[src/rtl/level_fifo_pkg.sv]
// Shared width helpers and default threshold constants for level_fifo.
// Imported by level_fifo and level_fifo_ram.
package level_fifo_pkg;

    // The default almost-full threshold sits this many words below DEPTH.
    localparam int unsigned AFULL_MARGIN   = 4;
    localparam int unsigned AEMPTY_DEFAULT = 4;

    function automatic int unsigned ptr_width(input int unsigned depth);
        return $clog2(depth);
    endfunction

    // One extra bit so the count can hold the value DEPTH itself.
    function automatic int unsigned lvl_width(input int unsigned depth);
        return $clog2(depth) + 1;
    endfunction

endpackage

[src/rtl/level_fifo_ram.sv]
// Simple dual-port storage for level_fifo.
// Synchronous write port and a registered read port, shaped for block-RAM inference.
module level_fifo_ram
    import level_fifo_pkg::*;
#(
    parameter int unsigned WIDTH = 8,
    parameter int unsigned DEPTH = 256
) (
    input  logic                        clock,
    input  logic                        reset,
    input  logic                        wr_en,
    input  logic [ptr_width(DEPTH)-1:0] wr_addr,
    input  logic [WIDTH-1:0]            wr_data,
    input  logic                        rd_en,
    input  logic [ptr_width(DEPTH)-1:0] rd_addr,
    output logic [WIDTH-1:0]            rd_data
);

    logic [WIDTH-1:0] mem [DEPTH];

    always_ff @(posedge clock) begin
        if (wr_en) begin
            mem[wr_addr] <= wr_data;
        end
    end

    // The output register carries a synchronous reset; the array itself is never cleared.
    always_ff @(posedge clock) begin
        if (reset) begin
            rd_data <= '0;
        end else if (rd_en) begin
            rd_data <= mem[rd_addr];
        end
    end

endmodule

[src/rtl/level_fifo.sv]
// Synchronous FIFO with a registered level count, threshold flags and sticky error flags.
// Define LEVEL_FIFO_FWFT_EN to build the first-word-fall-through variant.
module level_fifo
    import level_fifo_pkg::*;
#(
    parameter int unsigned WIDTH        = 8,
    parameter int unsigned DEPTH        = 256,
    parameter int unsigned AFULL_LEVEL  = DEPTH - AFULL_MARGIN,
    parameter int unsigned AEMPTY_LEVEL = AEMPTY_DEFAULT
) (
    input  logic                        clock,
    input  logic                        reset,
    input  logic                        in_shift,
    input  logic [WIDTH-1:0]            in_data,
    output logic                        in_full,
    output logic                        in_afull,
    input  logic                        out_pop,
    output logic [WIDTH-1:0]            out_data,
    output logic                        out_nempty,
    output logic                        out_aempty,
    output logic [lvl_width(DEPTH)-1:0] level,
    output logic                        overflow,
    output logic                        underflow,
    input  logic                        err_clear
);

    localparam int unsigned PW = ptr_width(DEPTH);
    localparam int unsigned LW = lvl_width(DEPTH);

    localparam logic [LW-1:0] FULL_LVL   = LW'(DEPTH);
    localparam logic [LW-1:0] AFULL_LVL  = LW'(AFULL_LEVEL);
    localparam logic [LW-1:0] AEMPTY_LVL = LW'(AEMPTY_LEVEL);

    if ((DEPTH < 4) || ((DEPTH & (DEPTH - 1)) != 0)) begin : gen_depth_check
        $error("level_fifo: DEPTH must be a power of two and at least 4");
    end

    logic [PW-1:0]    wptr_q;
    logic [PW-1:0]    rptr_q;
    logic [PW-1:0]    rptr_d;
    logic [LW-1:0]    level_d;
    logic             push;
    logic             pop;
    logic [WIDTH-1:0] ram_data;
    logic             ram_rd_en;
    logic [PW-1:0]    ram_rd_addr;

    // Acceptance uses only registered flags, so a full FIFO still pops and an empty one still pushes.
    assign push = in_shift && !in_full;
    assign pop  = out_pop && out_nempty;

    always_comb begin
        rptr_d  = pop ? rptr_q + PW'(1) : rptr_q;
        level_d = level;
        case ({push, pop})
            2'b10:   level_d = level + LW'(1);
            2'b01:   level_d = level - LW'(1);
            default: level_d = level;
        endcase
    end

    always_ff @(posedge clock) begin
        if (reset) begin
            wptr_q     <= '0;
            rptr_q     <= '0;
            level      <= '0;
            in_full    <= 1'b0;
            in_afull   <= 1'b0;
            out_nempty <= 1'b0;
            out_aempty <= 1'b1;
            overflow   <= 1'b0;
            underflow  <= 1'b0;
        end else begin
            if (push) begin
                wptr_q <= wptr_q + PW'(1);
            end
            rptr_q     <= rptr_d;
            level      <= level_d;
            in_full    <= (level_d == FULL_LVL);
            in_afull   <= (level_d >= AFULL_LVL);
            out_nempty <= (level_d != '0);
            out_aempty <= (level_d <= AEMPTY_LVL);
            // A new error event takes priority over a simultaneous clear.
            overflow   <= (in_shift && in_full) || (overflow && !err_clear);
            underflow  <= (out_pop && !out_nempty) || (underflow && !err_clear);
        end
    end

`ifdef LEVEL_FIFO_FWFT_EN
    logic             bypass_q;
    logic [WIDTH-1:0] bypass_data_q;

    // Prefetch the word that will be at the head after this edge.
    assign ram_rd_en   = 1'b1;
    assign ram_rd_addr = rptr_d;

    // A word written into the slot being prefetched is not visible through the RAM yet.
    always_ff @(posedge clock) begin
        if (reset) begin
            bypass_q      <= 1'b0;
            bypass_data_q <= '0;
        end else begin
            bypass_q <= push && (wptr_q == rptr_d);
            if (push) begin
                bypass_data_q <= in_data;
            end
        end
    end

    assign out_data = bypass_q ? bypass_data_q : ram_data;
`else
    assign ram_rd_en   = pop;
    assign ram_rd_addr = rptr_q;
    assign out_data    = ram_data;
`endif

    level_fifo_ram #(
        .WIDTH (WIDTH),
        .DEPTH (DEPTH)
    ) u_ram (
        .clock   (clock),
        .reset   (reset),
        .wr_en   (push),
        .wr_addr (wptr_q),
        .wr_data (in_data),
        .rd_en   (ram_rd_en),
        .rd_addr (ram_rd_addr),
        .rd_data (ram_data)
    );

endmodule

[config.mk]
export PLATFORM = ihp-sg13g2
export DESIGN_NAME = level_fifo
export DESIGN_NICKNAME = d
export VERILOG_FILES = /design/src/rtl/level_fifo_pkg.sv /design/src/rtl/level_fifo_ram.sv /design/src/rtl/level_fifo.sv
export SDC_FILE = /design/constraint.sdc
export NUM_CORES = 2
export LEC_CHECK = 0
export BUFFER_PORTS_ARGS = -buffer_cell sg13g2_buf_2
export CORE_MARGIN = 24
export CORE_UTILIZATION = 30
export DETAILED_ROUTE_END_ITERATION = 7
export HOLD_SLACK_MARGIN = 0.05
export PLACE_DENSITY = 0.51
export SLEW_MARGIN = 10
export SYNTH_ARGS = -nofsm -noshare
export SYNTH_HDL_FRONTEND = slang
export SYNTH_SLANG_ARGS = --single-unit
[constraint.sdc]
create_clock -name clock -period 1.8 [get_ports clock]
set_input_delay 0.09 -clock clock [delete_from_list [all_inputs] [get_ports clock]]
set_output_delay 0.09 -clock clock [all_outputs]
set_load 0.03 [all_outputs]
==> results.txt <==
status: finished, violations left
violated checks: fanout limit, setup timing
Worst-Margin Slew: 0.528 ns
crit path max fanout: 8
pins over their fanout limit: 6
first-pass GRT wire length: 641 mm
worst r2r dst: u_ram.rd_data[3]
Worst EP arrival: 2.58 ns
CTS tree: built
grt total ovfl: 0
fraction of layout cells with a size suffix above 1: 13.6%
post-synthesis simple-gate area fraction: 4.71%
CP Capture Type: register
crit share post-route: 124%
clock skew: 0.0318 ns
Layout fillers: 36,000
worst path required time: 2.15 ns
Slew Limit Headroom: 79.0%
crit path capture: u_ram.rd_data[3]
initial antenna violation count: 8
Initial Utilization: 30.1%
DRT Pass-1 Iters: 5
Post-synth top flop: dfrbpq_1
CORE AREA: 603,000 µm²
area grow syn2layout: 24.0%
min-delay worst type: reg -> reg
final hold vios: 0
clk root buf: buf_16
maximum number of pins on one net before global-route repair: 17
Ys Warns: 1
Mapped Area: 182,000 µm²
vias in the first global route: 69,000
VDD IR max: 0.0171 V
Total Routing Usage GR: 8.49%
DRC Markers: 0
FF-to-FF Start: ram_rd_addr[3]
CTS Buffer Depth: 4
hold path start: u_ram.mem[225][7]
Metal2 usage: 19.5%
Hold Worst Slack: 0.313 ns
WL/cell: 45.1 µm
die area: 682,000 µm²
Via density: 6.20
RSZ-0062 raised after global routing: true
Pins Over Slew Limit: 0
Lkg Pwr: 25,200 nW
Post-Synthesis Cells: 7,014
Crit-path slowest cell: nor2_1
total CTS buffers: 330
R2R Setup Slk: -0.43 ns
GRT Max-Usage Layer: Metal2
largest family of logic cells by synthesized area: multiplexers
Final setup viols: 8
PD cells: 533 nW/µm²
fin area: 225,000 µm²
Cell Chain, Critical Path: buf_2, buf_4, buf_2, nor2_1, nand4_1, nand3_1, nor2_1, a221oi_1, o21ai_1, a221oi_1
die width: 826 µm
Metal3 usage: 14.4%
# IOs: 36
R2R depth: 10
latest clock arrival within the worst-skew pair: 0.50 ns
Placed Area: 205,000 µm²
routed wire length: 463 mm
worst stage delay on the critical path: 0.37 ns
library cells used by synthesis: 40
FMAX: 448 MHz
Compound-Gate Fraction of Synth Area: 2.64%
num rows: 205
number of synthesized register bits: 2,087
hpwl dp: 352 mm
post-synthesis sequential area ratio: 56.3%
CP Launch Point: ram_rd_addr[3]
H-tree depth: 6
# clock sinks: 2,087
setup ws final: -0.431 ns
DRT iter0 DRCs: 3,387
routed via count: 63,700
GR Layer Usage Metal4: 0.391%
Port Buffers: 35
fraction of synthesized area in multiplexers: 30.5%
Placer Congestion: 0.497
Worst setup SP type: register
post-route ant nets: 0
XOR/XNOR share of the synthesized area: 0.176%
number of max-cap violations: 0
die height: 826 µm
Setup CP Type: reg -> reg
Clk pin slew, worst setup/hold paths: 0.03 ns
Tapcells: 0
Final #Nets: 10,200
Avg Cell Area, Syn: 25.9 µm²
min cycle time layout: 2.23 ns
==> critical path, delay by kind of cell, from the launching register on <==
family                 cells  cell delay, ns
flip-flops                 1            0.19
AND/OR/NAND/NOR            4            0.70
buffers and inverters      3            0.43
AO/OA/AOI/OAI              3            0.76
==> cell usage after synthesis (9+ instances only) <==
| cell | instances | share of area, % |
|---|---|---|
| nand2b_1 | 212 | 1.1 |
| inv_1 | 24 | 0.072 |
| a21o_1 | 13 | 0.091 |
| mux4_1 | 453 | 9.5 |
| nor2_1 | 233 | 0.93 |
| nor4_1 | 10 | 0.060 |
| nand4_1 | 33 | 0.20 |
| a22oi_1 | 86 | 0.51 |
| and2_1 | 27 | 0.13 |
| nand3_1 | 106 | 0.53 |
| buf_4 | 155 | 1.2 |
| a21oi_1 | 66 | 0.33 |
| buf_2 | 272 | 1.4 |
| or2_1 | 23 | 0.11 |
| xnor2_1 | 15 | 0.12 |
| nand2_1 | 227 | 0.91 |
| mux2_1 | 2103 | 21 |
| and3_1 | 9 | 0.063 |
| o21ai_1 | 223 | 1.1 |
| nor3_1 | 60 | 0.30 |
| dfrbpq_1 | 2087 | 56 |
| buf_8 | 130 | 1.7 |
| buf_1 | 294 | 1.2 |
| nor2b_1 | 26 | 0.13 |
| a221oi_1 | 74 | 0.59 |
==> layout by cell type, fill, tap and decap left out, types with 6 or more instances in the layout <==
| cell type | n |
|---|---|
| dfrbpq_1 | 2085 |
| o21ai_1 | 223 |
| and3_1 | 8 |
| mux2_2 | 6 |
| mux2_1 | 2099 |
| buf_4 | 217 |
| nand2b_1 | 211 |
| nor3_2 | 7 |
| nand2_2 | 10 |
| buf_2 | 408 |
| mux4_1 | 453 |
| tiehi | 2087 |
| buf_1 | 674 |
| or2_1 | 22 |
| nor2_2 | 16 |
| dlygate4sd3_1 | 19 |
| xnor2_1 | 15 |
| and4_1 | 6 |
| xor2_1 | 7 |
| nor3_1 | 56 |
| and2_1 | 26 |
| a22oi_1 | 86 |
| a21oi_1 | 61 |
| nor4_1 | 6 |
| nand3_1 | 106 |
| buf_16 | 439 |
| nand2_1 | 219 |
| inv_1 | 24 |
| nor2b_2 | 6 |
| nor4_2 | 6 |
| buf_8 | 266 |
| a21o_1 | 12 |
| nand4_1 | 33 |
| nor2b_1 | 22 |
| a221oi_1 | 74 |
| nor2_1 | 223 |
==> routing by layer <==
layer   wire length, µm  vias to the layer above
Metal3           214000                     1224
Metal2           233000                    30500
Metal1                -                    31900
Metal4            13400                       71
Metal5             2380                        -
==> timing repair <==
| action | in CTS | in global routing |
|---|---|---|
| gates cloned | 0 | 0 |
| setup buffers | 25 | 18 |
| pin swaps | 59 | 44 |
| endpoints found under the setup margin | 98 | 190 |
| endpoints found under the hold margin | 144 | 0 |
| resized for setup | 144 | 55 |
| hold buffers | 19 | 0 |
==> metrics by stage <==
step	instances	setup WS (ns)	setup TNS [ns]	utilization [%]	total power [W]
after floorplan	9100	0.270	0	-	0.0705
after global placement	9827	-0.569	-5.22	34.1	0.0731
after detailed placement	9827	-0.585	-5.10	34.1	0.0731
after CTS	10300	-0.331	-2.06	37.3	0.120
after global routing	10300	-0.476	-3.07	37.4	0.123
final	10300	-0.431	-2.44	37.4	0.120
==> kinds of logic after synthesis <==
logic type / after synthesis
multiplexers: 2558
other: 1
AND/OR/NAND/NOR: 1004
buffers and inverters: 880
AO/OA/AOI/OAI: 462
XOR/XNOR: 22
flip-flops: 2087
==> worst min-delay path by stage <==
stage                                    to  slack [ns]  cells past startpoint
after CTS                          level[0]        0.17                      4
after global placement            underflow        0.30                      2
after floorplan                    overflow        0.22                      2
after global routing               level[0]        0.24                      4
after detailed placement  u_ram.mem[101][7]        0.31                      1
final                     u_ram.mem[225][7]        0.31                      1
==> registers in the layout, summed over array words and instances, names as in the netlist, 8 cells and up <==
| register | flops |
|---|---|
| ram_rd_addr | 8 |
| u_ram.mem | 2048 |
| wptr_q | 8 |
| level | 9 |
| u_ram.rd_data | 8 |
==> area by class of cell <==
cell class,instances,area [µm²],area share (%)
Inverter,27,154,0.0685
Multi-Input combinational cell,4046,69300,30.8
Antenna cell,4,21.8,0.00967
Timing Repair Buffer,1634,20600,9.15
Tie cell,2087,15100,6.73
Clock buffer,389,17600,7.84
Sequential cell,2087,102000,45.4
Clock inverter,1,5.44,0.00242
==> where the power goes <==
group / switching (W) / internal (W) / total [W]
combinational: 0.00418 / 0.00505 / 0.00923
sequential: 0.000313 / 0.0637 / 0.0640
clock: 0.0155 / 0.0313 / 0.0468
total: 0.0200 / 0.100 / 0.120
(Power assumes the default switching activity.)
